`config.mk`:
```
export PLATFORM = ihp-sg13g2
export DESIGN_NAME = dsp_simd_pack
export DESIGN_NICKNAME = d
export VERILOG_FILES = /design/src/rtl/dsp_pack_pkg.sv /design/src/rtl/dsp_pack_out_reg.sv /design/src/rtl/dsp_simd_pack.sv
export SDC_FILE = /design/constraint.sdc
export NUM_CORES = 1
export LEC_CHECK = 0
export BUFFER_PORTS_ARGS = -buffer_cell sg13g2_buf_2
export CORE_ASPECT_RATIO = 0.8
export CORE_MARGIN = 20
export CORE_UTILIZATION = 35
export CTS_BUF_LIST = sg13g2_buf_16
export DETAILED_ROUTE_END_ITERATION = 12
export SLEW_MARGIN = 20
export SYNTH_ARGS = -nofsm -noshare
export SYNTH_HDL_FRONTEND = slang
export SYNTH_SLANG_ARGS = --single-unit
```
`constraint.sdc`:
```
create_clock -name clock -period 1.6 [get_ports clock]
set_input_delay 0 -clock clock [delete_from_list [all_inputs] [get_ports clock]]
set_output_delay 0 -clock clock [all_outputs]
set_load 0.05 [all_outputs]
```
`src/rtl/dsp_pack_pkg.sv`:
```
// rtl/dsp_pack_pkg.sv - shared types and limits for the SIMD operand packer
package dsp_pack_pkg;

   localparam int DSP_SIMD_W = 48;
   localparam int MAX_LANES  = 4;

   typedef enum logic {
      FILL = 1'b0,
      FULL = 1'b1
   } gather_state_t;

   typedef logic [1:0] lane_idx_t;

endpackage

```
`src/rtl/dsp_pack_out_reg.sv`:
```
// rtl/dsp_pack_out_reg.sv - single-entry valid/ready holding register for packed words
module dsp_pack_out_reg
   import dsp_pack_pkg::*;
#(
   parameter int dw = DSP_SIMD_W,
   parameter int mw = MAX_LANES
) (
   input  logic          clock,
   input  logic          reset,
   input  logic          load_valid,
   output logic          load_ready,
   input  logic [dw-1:0] load_a,
   input  logic [dw-1:0] load_b,
   input  logic [mw-1:0] load_mask,
   output logic          out_valid,
   input  logic          out_ready,
   output logic [dw-1:0] out_a,
   output logic [dw-1:0] out_b,
   output logic [mw-1:0] out_mask
);

   // Accept a new word while empty or while the held word leaves this cycle.
   assign load_ready = !out_valid || out_ready;

   always_ff @(posedge clock) begin
      if (!reset) begin
         out_valid <= 1'b0;
         out_a     <= '0;
         out_b     <= '0;
         out_mask  <= '0;
      end else if (load_valid && load_ready) begin
         out_valid <= 1'b1;
         out_a     <= load_a;
         out_b     <= load_b;
         out_mask  <= load_mask;
      end else if (out_ready) begin
         out_valid <= 1'b0;
      end
   end

endmodule

```
`src/rtl/dsp_simd_pack.sv`:
```
// rtl/dsp_simd_pack.sv - gathers scalar (a,b) pairs into SIMD words; DSP_PACK_FLUSH_EN adds flush
module dsp_simd_pack
   import dsp_pack_pkg::*;
#(
   parameter int width = 12,
   parameter int lanes = 4
) (
   input  logic                   clock,
   input  logic                   reset,
   input  logic                   in_valid,
   output logic                   in_ready,
   input  logic [width-1:0]       in_a,
   input  logic [width-1:0]       in_b,
   output logic                   out_valid,
   input  logic                   out_ready,
   output logic [width*lanes-1:0] out_a,
   output logic [width*lanes-1:0] out_b,
   output logic [lanes-1:0]       out_mask
`ifdef DSP_PACK_FLUSH_EN
   ,
   input  logic                   flush
`endif
);

   localparam int W = width * lanes;

   gather_state_t  state, state_n;
   lane_idx_t      idx, idx_n;
   logic [W-1:0]   gather_a, gather_b, gather_a_n, gather_b_n;
   logic [lanes-1:0] gather_mask, gather_mask_n;

   logic           flush_req;
   logic           accept, complete, load_ready, word_valid;
   logic [W-1:0]   fill_a, fill_b, word_a, word_b;
   logic [lanes-1:0] fill_mask, word_mask;

`ifdef DSP_PACK_FLUSH_EN
   assign flush_req = flush;
`else
   assign flush_req = 1'b0;
`endif

   assign in_ready = (state == FILL);

   always_comb begin
      accept    = in_valid && in_ready;
      fill_a    = gather_a;
      fill_b    = gather_b;
      fill_mask = gather_mask;
      for (int i = 0; i < lanes; i++) begin
         if (accept && idx == lane_idx_t'(i)) begin
            fill_a[i*width +: width] = in_a;
            fill_b[i*width +: width] = in_b;
            fill_mask[i]             = 1'b1;
         end
      end
      // fill_mask already counts a same-cycle accept, so flush sees k correctly.
      complete = (state == FILL) &&
                 ((accept && idx == lane_idx_t'(lanes - 1)) ||
                  (flush_req && fill_mask != '0));
      word_valid = (state == FULL) || complete;
      word_a     = (state == FULL) ? gather_a    : fill_a;
      word_b     = (state == FULL) ? gather_b    : fill_b;
      word_mask  = (state == FULL) ? gather_mask : fill_mask;
   end

   always_comb begin
      state_n       = state;
      idx_n         = idx;
      gather_a_n    = gather_a;
      gather_b_n    = gather_b;
      gather_mask_n = gather_mask;
      case (state)
         FILL: begin
            if (complete) begin
               idx_n = '0;
               if (load_ready) begin
                  gather_a_n    = '0;
                  gather_b_n    = '0;
                  gather_mask_n = '0;
               end else begin
                  gather_a_n    = fill_a;
                  gather_b_n    = fill_b;
                  gather_mask_n = fill_mask;
                  state_n       = FULL;
               end
            end else if (accept) begin
               gather_a_n    = fill_a;
               gather_b_n    = fill_b;
               gather_mask_n = fill_mask;
               idx_n         = idx + 2'd1;
            end
         end
         FULL: begin
            if (load_ready) begin
               gather_a_n    = '0;
               gather_b_n    = '0;
               gather_mask_n = '0;
               state_n       = FILL;
            end
         end
         default: state_n = FILL;
      endcase
   end

   always_ff @(posedge clock) begin
      if (!reset) begin
         state       <= FILL;
         idx         <= '0;
         gather_a    <= '0;
         gather_b    <= '0;
         gather_mask <= '0;
      end else begin
         state       <= state_n;
         idx         <= idx_n;
         gather_a    <= gather_a_n;
         gather_b    <= gather_b_n;
         gather_mask <= gather_mask_n;
      end
   end

   dsp_pack_out_reg #(
      .dw (W),
      .mw (lanes)
   ) u_out_reg (
      .clock      (clock),
      .reset      (reset),
      .load_valid (word_valid),
      .load_ready (load_ready),
      .load_a     (word_a),
      .load_b     (word_b),
      .load_mask  (word_mask),
      .out_valid  (out_valid),
      .out_ready  (out_ready),
      .out_a      (out_a),
      .out_b      (out_b),
      .out_mask   (out_mask)
   );

endmodule

```
==> flow_metrics.tcl, run 1 <==
set metrics [dict create \
    fin_worst_skew_ns 0.003519 \
    area_delta_synth_final_pct 27.34 \
    period_needed_ns 1.349 \
    crit_required_ns 1.72 \
    clk_pin_slew_ns 0.03 \
    slew_viol_final 0 \
    coreArea_um2 45450 \
    postRouteAntennaNets 0 \
    cts_resized 0 \
    grt_max_degree 9 \
    ys_seq_area_frac 0.6156 \
    final-hold-violation-count 0 \
    rrSetupSlack_ns 0.25 \
    vdd_drop_max_mv 8.877 \
    comb_power_share 0.047 \
    p_sw_w 0.001957 \
    seqPwrFrac 0.583 \
    avgSynthCellArea_um2 18.51 \
    fin_hold_ws_ns 0.02302 \
    multi_input_area_um2 5082 \
    wl_metal2_um 18060 \
    synth_cell_types 29 \
    num_antenna_cells 0 \
    drive_above_1_share 0.1458 \
    cts_tree "done" \
    cts-root-buf "buf_16" \
    cp_max_fo 7 \
    p_per_area_nw_per_um2 590.9 \
    wl_metal3_um 16990 \
    drv_fanout 0 \
    row_count 50 \
    p_clk_frac 0.370 \
    dpl.cell_count 1252 \
    synth_warnings 1 \
    drt_first_pass_iters 4 \
    start_util 0.3572 \
    dieHeight_um 232.7 \
    fin_setup_tns_ns 0 \
    ys_ff_latch 204 \
    fmax_ghz 0.7415 \
    regToRegStartpoint "state$_SDFF_PN0_" \
    portBuffers 129 \
    path_class "reg2reg" \
    switching_share 0.1602 \
    hold_start "in_a[0]" \
    hold_depth 3 \
    grt_pass1_wl_um 54060 \
    numCtsBuffers 31 \
    viasPerCell 5.477 \
    taps 0 \
    worstSetupEndpointType "flip-flop" \
    clkSinkCount 204 \
    clk_path_buf_depth 3 \
    die-area_um2 65330 \
    final_cells 1310 \
    leakage_nw 1658 \
    top_layer_used "Metal5" \
    grt_pass1_vias 7711 \
    routed-via-count 7175 \
    die_w_um 280.8 \
    fin_nets 1337 \
    setup-violations-final 0 \
    grt_usage 0.07052 \
    htreeDepth 2 \
    syn-instance-count 877 \
    arrival_ns 1.47 \
    seqCellArea_um2 9994 \
    clock_latency_ns 0.25 \
    syn_area_um2 16240 \
    wl_per_cell_um 27.05 \
    grt_setup_unrepaired "false" \
    cp-start-kind "flip-flop" \
    period_share 0.8428 \
    nFillCells 2710 \
    dp_hpwl_um 27800 \
    drtIter0Drc 298 \
    slew_headroom 0.8600 \
    wl_metal4_um 368 \
    drc 0 \
    grt_antenna_before_repair 0 \
    r2r_cells 7 \
    drv_cap 0 \
    hold_path_class "in2reg" \
    r2r-end "gather_a[32]$_SDFFE_PN0P_" \
    tightest_slew_ns 0.3509 \
    p_int_w 0.01026 \
    holdPathEnd "u_out_reg.out_a[36]$_SDFFE_PN0P_" \
    grt_overflow 0 \
    status "completed" \
    io_pins 130 \
    gp_congestion 0.5278 \
    drt-total-wl_um 35430 \
]
## what timing repair did
| action | CTS | global route |
|---|---|---|
| hold buffers | 24 | 0 |
| hold endpoints to repair | 66 | 0 |
| setup buffers | 0 | 0 |
## state kept, by name, summed over array words and instances (netlist names)
name	cells
gather_a	48
u_out_reg.out_valid	1
state	1
idx	2
u_out_reg.out_mask	4
gather_mask	4
gather_b	48
u_out_reg.out_b	48
u_out_reg.out_a	48
## power groups by stage
stage	Combinational [W]	Sequential [W]	Clock, W
finish	0.000577	0.00713	0.00452
global route	0.000642	0.00713	0.00476
CTS	0.000573	0.00713	0.00457
detailed placement	0.000532	0.00718	0
global placement	0.000527	0.00718	0
floorplan	0.000306	0.00724	0
## cell usage in the layout, fill, tap and decap left out, types with 25 or more instances in the layout
master	netlist	layout
nand3_1	25	25
a22oi_1	71	71
o21ai_1	100	100
tiehi	1	204
a21oi_1	152	152
buf_1	27	111
nor2_1	152	152
dfrbpq_1	204	204
buf_16	3	33
buf_2	27	144
nand2_1	50	50
## cells in the mapped netlist, drive strengths merged
library cell  instances  area [um2]
o21ai               100       907.2
a21o                  2       25.40
tiehi                 1       7.258
mux2                  1       19.96
nand3b                2       25.40
nand2b                1       9.072
a21oi               153        1393
a22oi                71       770.3
buf                  86        1116
nor2                154        1125
nand2                52       384.7
inv                   7       38.10
nand3                25       226.8
dfrbpq              204        9994
nor3                 12       123.4
and2                  1       9.072
nor2b                 2       21.77
and3                  1       12.70
xnor2                 1       14.52
or2                   1       10.89
## worst max path at each step
stage,startpoint,to,slack [ns],cells past startpoint
floorplan,state$_SDFF_PN0_,gather_a[36]$_SDFFE_PN0P_,0.53,6
detailed placement,state$_SDFF_PN0_,gather_a[32]$_SDFFE_PN0P_,0.28,7
global route,idx[1]$_SDFFE_PN0P_,u_out_reg.out_b[26]$_SDFFE_PN0P_,0.09,6
finish,state$_SDFF_PN0_,gather_a[32]$_SDFFE_PN0P_,0.25,7
global placement,idx[0]$_SDFFE_PN0P_,u_out_reg.out_a[21]$_SDFFE_PN0P_,0.29,6
CTS,idx[1]$_SDFFE_PN0P_,u_out_reg.out_a[5]$_SDFFE_PN0P_,0.26,7
## cells by family after synthesis
group / count (synthesis) / share of synthesized area
muxes: 1 / 0.001229
other: 1 / 0.0004471
xor gates and xnor gates: 1 / 0.0008941
buffers and inverters: 93 / 0.07108
AOI/OAI and AO/OA: 326 / 0.1907
DFF: 204 / 0.6156
and+or+nand+nor: 251 / 0.1200
## area by class of cell
type / instances / share of cell area
Timing Repair Buffer: 282 / 0.1245
Clock inverter: 1 / 0.0005265
Clock buffer: 33 / 0.07239
Tie cell: 204 / 0.07160
Multi-Input combinational cell: 579 / 0.2458
Inverter: 7 / 0.001843
Sequential cell: 204 / 0.4833
## critical path, stage by stage, from the launching register on
cell and delay, ns:
dfrbpq_1 0.24, buf_1 0.16, nand3b_1 0.18, nor2_2 0.15, buf_2 0.15, buf_1 0.17, a22oi_1 0.10, nor2_1 0.07
## metal layers
metal | GRT usage | vias to the layer above
Metal5 | 0 | -
Metal3 | 0.1237 | 72
Metal2 | 0.1623 | 3224
Metal1 | - | 3877
Metal4 | 0 | 2
## metrics by stage
step / power (W) / area, um2 / setup WS, ns / utilization
floorplan: 0.007543 / 17710 / 0.5285 / -
global placement: 0.007706 / 18780 / 0.2936 / 0.4131
detailed placement: 0.007714 / 18780 / 0.2811 / 0.4131
CTS: 0.01227 / 20680 / 0.2643 / 0.4549
global route: 0.01253 / 20680 / 0.08667 / 0.4549
finish: 0.01222 / 20680 / 0.2515 / 0.4549
(Power assumes the default switching activity.)
==> run 2, diff against run 1 <==
clock period = 1.25 ns   (was 1.6 ns; I/O delays follow)
==> flow_metrics.tcl, run 2 (same netlist as run 1, synthesis figures left out) <==
set metrics [dict create \
    comb_power_share 0.049 \
    routed-via-count 7344 \
    clock_latency_ns 0.25 \
    hold_path_class "in2reg" \
    hold_start "in_a[6]" \
    pre_cts_slack_ns 0.04411 \
    dieHeight_um 232.7 \
    cp_max_fo 8 \
    startpoint "state$_SDFF_PN0_" \
    io_pins 130 \
    p_sw_w 0.002489 \
    postRouteAntennaNets 0 \
    fin_hold_ws_ns 0.02368 \
    worstSetupEndpointType "flip-flop" \
    drv_fanout 0 \
    fmax_ghz 0.8649 \
    drc 0 \
    drt-total-wl_um 35660 \
    p_int_w 0.01315 \
    drtIter0Drc 335 \
    cp-start-kind "flip-flop" \
    clk_pin_slew_ns 0.03 \
    area_delta_synth_final_pct 29.31 \
    grt_pass1_vias 7798 \
    r2r_cells 6 \
    taps 0 \
    portBuffers 129 \
    grt_max_degree 9 \
    period_share 0.9250 \
    layout_setup_ws_ns 0.09376 \
    nFillCells 2699 \
    dp_hpwl_um 27830 \
    drv_cap 0 \
    fin_nets 1352 \
    fin_area_um2 21000 \
    fin_worst_skew_ns 0.004253 \
    final_cells 1325 \
    clk_path_buf_depth 3 \
    layout_commonest_cell "tiehi" \
    die_w_um 280.8 \
    grt_pass1_wl_um 54070 \
    status "completed" \
    p_per_area_nw_per_um2 745.1 \
    grt_usage 0.07058 \
    leakage_nw 1644 \
    hold_depth 3 \
    clkSinkCount 204 \
    switching_share 0.1591 \
    slew_viol_final 0 \
    setup-violations-final 0 \
    period_needed_ns 1.156 \
    grt_overflow 0 \
    numCtsBuffers 31 \
    layout_common_cells "204 x tiehi, 203 x dfrbpq_1, 161 x buf_2, 152 x a21oi_1, 152 x nor2_1" \
    grt_antenna_before_repair 0 \
    slew_headroom 0.9034 \
    seqPwrFrac 0.583 \
    path_class "reg2reg" \
    coreArea_um2 45450 \
    dpl-instance-area_um2 19090 \
    crit_required_ns 1.35 \
    num_antenna_cells 0 \
    cts_tree "done" \
    regToRegStartpoint "state$_SDFF_PN0_" \
    utilization 0.4620 \
    viasPerCell 5.543 \
    htreeDepth 2 \
    p_clk_frac 0.368 \
    grt_setup_unrepaired "true" \
    rrSetupSlack_ns 0.09 \
    gp_congestion 0.5255 \
    arrival_ns 1.26 \
    vdd_drop_max_mv 16.50 \
    tightest_slew_ns 0.2422 \
    dpl.cell_count 1267 \
    drive_above_1_share 0.1706 \
    final-hold-violation-count 0 \
    cts-root-buf "buf_16" \
    drt_first_pass_iters 4 \
    wl_per_cell_um 26.91 \
    die-area_um2 65330 \
    row_count 50 \
    start_util 0.3572 \
]
==> run 2: area by class of cell <==
| class | count | area, um2 | share of cell area |
|---|---|---|---|
| clock buffer | 33 | 1497 | 0.07129 |
| clock inverter | 1 | 10.89 | 0.0005185 |
| inverter | 7 | 38.10 | 0.001815 |
| multi-input combinational | 579 | 5082 | 0.2420 |
| sequential | 204 | 9996 | 0.4761 |
| tie | 204 | 1481 | 0.07052 |
| timing repair buffer | 297 | 2892 | 0.1377 |
==> run 2: per-stage QoR <==
stage / power [W] / setup TNS, ns
after floorplan: 0.009655 / 0
after global placement: 0.009894 / 0
after detailed placement: 0.009902 / 0
after CTS: 0.01569 / 0
after global routing: 0.01600 / -0.02607
final: 0.01565 / 0
==> run 2: critical path, stage by stage (launching register included) <==
cell,delay [ns]
dfrbpq_1,0.24
inv_1,0.16
a21oi_2,0.13
buf_2,0.17
buf_4,0.16
nor2_1,0.05
nor3_1,0.11
==> run 2: path summary, 6_finish.rpt <==
kind,to
worst min register to register,gather_mask[1]$_SDFFE_PN0P_
worst min-delay path,gather_a[6]$_SDFFE_PN0P_
worst max register to register,u_out_reg.out_mask[3]$_SDFFE_PN0P_
worst max-delay path,u_out_reg.out_mask[3]$_SDFFE_PN0P_
==> run 2: what timing repair did <==
item,4_1_cts,5_1_grt
gates resized for setup,0,12
hold buffers,21,0
setup buffers,0,3
endpoints found under the setup margin,0,64
hold endpoints to repair,57,0
==> run 2: layer usage <==
metal / GRT usage / share of wire / wire [um]
Metal5: 0 / 0 / 0
Metal2: 0.1661 / 0.51 / 18320
Metal4: 0 / 0.012 / 434
Metal3: 0.1210 / 0.47 / 16900
==> run 2: power groups by stage <==
stage	logic [W]	registers (W)	clock network (W)
floorplan	0.000392	0.00926	0
global placement	0.000704	0.00919	0
detailed placement	0.000709	0.00919	0
CTS	0.000755	0.00912	0.00582
global route	0.000850	0.00913	0.00602
finish	0.000767	0.00912	0.00575
==> run 3, diff against run 2 <==
CORE_UTILIZATION = 57   (was 35)
PLACE_DENSITY = 0.82   (was unset)
==> flow_metrics.tcl, run 3 (same netlist as run 1, synthesis figures left out) <==
set metrics [dict create \
    status "completed" \
    crit_required_ns 1.36 \
    numCtsBuffers 31 \
    r2r-end "gather_b[39]$_SDFFE_PN0P_" \
    cts-root-buf "buf_16" \
    clock_latency_ns 0.25 \
    wl_metal3_um 15650 \
    taps 0 \
    wl_per_cell_um 26.79 \
    switching_share 0.1595 \
    p_total_w 0.01564 \
    p_sw_w 0.002495 \
    layout_common_cells "204 x tiehi, 203 x dfrbpq_1, 164 x buf_2, 152 x nor2_1, 151 x a21oi_1" \
    grt_antenna_before_repair 0 \
    rrSetupSlack_ns 0.02 \
    fin_worst_skew_ns 0.005132 \
    coreArea_um2 27740 \
    area_delta_synth_final_pct 29.24 \
    cp_max_fo 8 \
    drtIter0Drc 385 \
    fmax_ghz 0.8139 \
    wl_metal2_um 18830 \
    setup-violations-final 0 \
    clk_path_buf_depth 3 \
    viasPerCell 5.714 \
    gp_congestion 0.5138 \
    drt_first_pass_iters 5 \
    period_share 0.9829 \
    drc 0 \
    dp_hpwl_um 26240 \
    dpl.cell_count 1256 \
    top_layer_used "Metal4" \
    cts_tree "done" \
    start_util 0.5854 \
    path_class "reg2reg" \
    routed-via-count 7582 \
    clkSinkCount 204 \
    period_needed_ns 1.229 \
    clk_pin_slew_ns 0.02 \
    postRouteAntennaNets 0 \
    grt_pass1_wl_um 53010 \
    r2r_cells 7 \
    startpoint "idx[0]$_SDFFE_PN0P_" \
    vdd_drop_max_mv 20.84 \
    comb_power_share 0.049 \
    seqPwrFrac 0.583 \
    final-hold-violation-count 0 \
    num_antenna_cells 0 \
    endpoint "gather_b[39]$_SDFFE_PN0P_" \
    worstSetupEndpointType "flip-flop" \
    portBuffers 129 \
    dieHeight_um 191.0 \
    io_pins 130 \
    cp-start-kind "flip-flop" \
    drv_cap 0 \
    grt_usage 0.1041 \
    grt_pass1_vias 7645 \
    p_per_area_nw_per_um2 745.5 \
    die_w_um 228.7 \
    slew_viol_final 0 \
    nFillCells 1129 \
    drv_fanout 0 \
    htreeDepth 2 \
    hold_path_class "in2reg" \
    grt_overflow 0 \
    p_clk_frac 0.368 \
    leakage_nw 577.7 \
    die-area_um2 43670 \
    fin_nets 1354 \
    regToRegStartpoint "idx[0]$_SDFFE_PN0P_" \
    grt_max_degree 9 \
    p_int_w 0.01315 \
    tightest_slew_ns 0.2513 \
    drive_above_1_share 0.1703 \
    wl_metal4_um 1081 \
    layout_setup_ws_ns 0.02135 \
    final_cells 1327 \
    slew_headroom 0.8998 \
    layout_commonest_cell "tiehi" \
    drt-total-wl_um 35550 \
    arrival_ns 1.34 \
    row_count 39 \
    pre_cts_slack_ns 0.01576 \
]
-- run 3: cell count changes in the layout (fill, tap and decap cells not counted) --
cell / change
a21oi_1: -1
and3_2: +1
buf_8: -1
a21oi_2: +1
and3_1: -1
buf_4: -4
buf_1: +3
dlygate4sd3_1: +1
buf_2: +3
-- run 3: power groups by stage --
stage               Clock [W]  Sequential [W]  Combinational (W)
finish                0.00575         0.00912           0.000772
global route          0.00596         0.00913           0.000844
CTS                   0.00575         0.00912           0.000741
detailed placement          0         0.00919           0.000690
global placement            0         0.00918           0.000676
floorplan                   0         0.00926           0.000392
-- run 3: area by class of cell --
cell class	instances	area, um2	share of cell area
multi-input cells	579	5088	0.2424
tie cells	204	1481	0.07055
repair buffers	299	2876	0.1370
flip-flops and latches	204	9996	0.4763
inverters	7	38.10	0.001816
clock buffers	33	1497	0.07133
clock inverters	1	10.89	0.0005188
-- run 3: timing repair --
item | 4_1_cts | 5_1_grt
pin swaps | 1 | 7
hold buffers | 22 | 0
gates cloned | 0 | 0
gates resized for setup | 0 | 10
setup buffers | 1 | 14
endpoints found under the setup margin | 5 | 74
endpoints found under the hold margin | 43 | 0
-- run 3: per-layer routing --
layer | track usage | vias to the layer above
Metal5 | 0 | -
Metal4 | 0.002823 | 0
Metal3 | 0.1654 | 191
Metal2 | 0.2583 | 3473
Metal1 | - | 3918
-- run 3: worst min-delay path by stage --
stage	startpoint	end	cells after the start
finish	in_b[11]	gather_b[11]$_SDFFE_PN0P_	3
global route	in_b[11]	gather_b[11]$_SDFFE_PN0P_	3
CTS	in_b[11]	gather_b[11]$_SDFFE_PN0P_	3
detailed placement	in_b[7]	gather_b[7]$_SDFFE_PN0P_	3
global placement	in_b[3]	u_out_reg.out_b[39]$_SDFFE_PN0P_	3
floorplan	in_b[0]	u_out_reg.out_b[36]$_SDFFE_PN0P_	2
-- run 3: through the flow --
stage	cell area (um2)	setup TNS [ns]	utilization	hold WS (ns)
after floorplan	17710	0	-	0.1018
after detailed placement	18970	0	0.6837	0.2337
after global routing	20990	-0.2090	0.7565	0.01958
after global placement	18970	0	0.6837	0.2332
after CTS	20860	0	0.7519	0.0004182
final	20990	0	0.7565	0.01968
-- run 3: worst max-delay path, stage by stage, from the launching register on --
cell and delay (ns):
dfrbpq_1 0.21, nand3_1 0.11, buf_1 0.11, buf_1 0.08, nor3_2 0.21, buf_4 0.19, a22oi_1 0.10, nor2_1 0.08
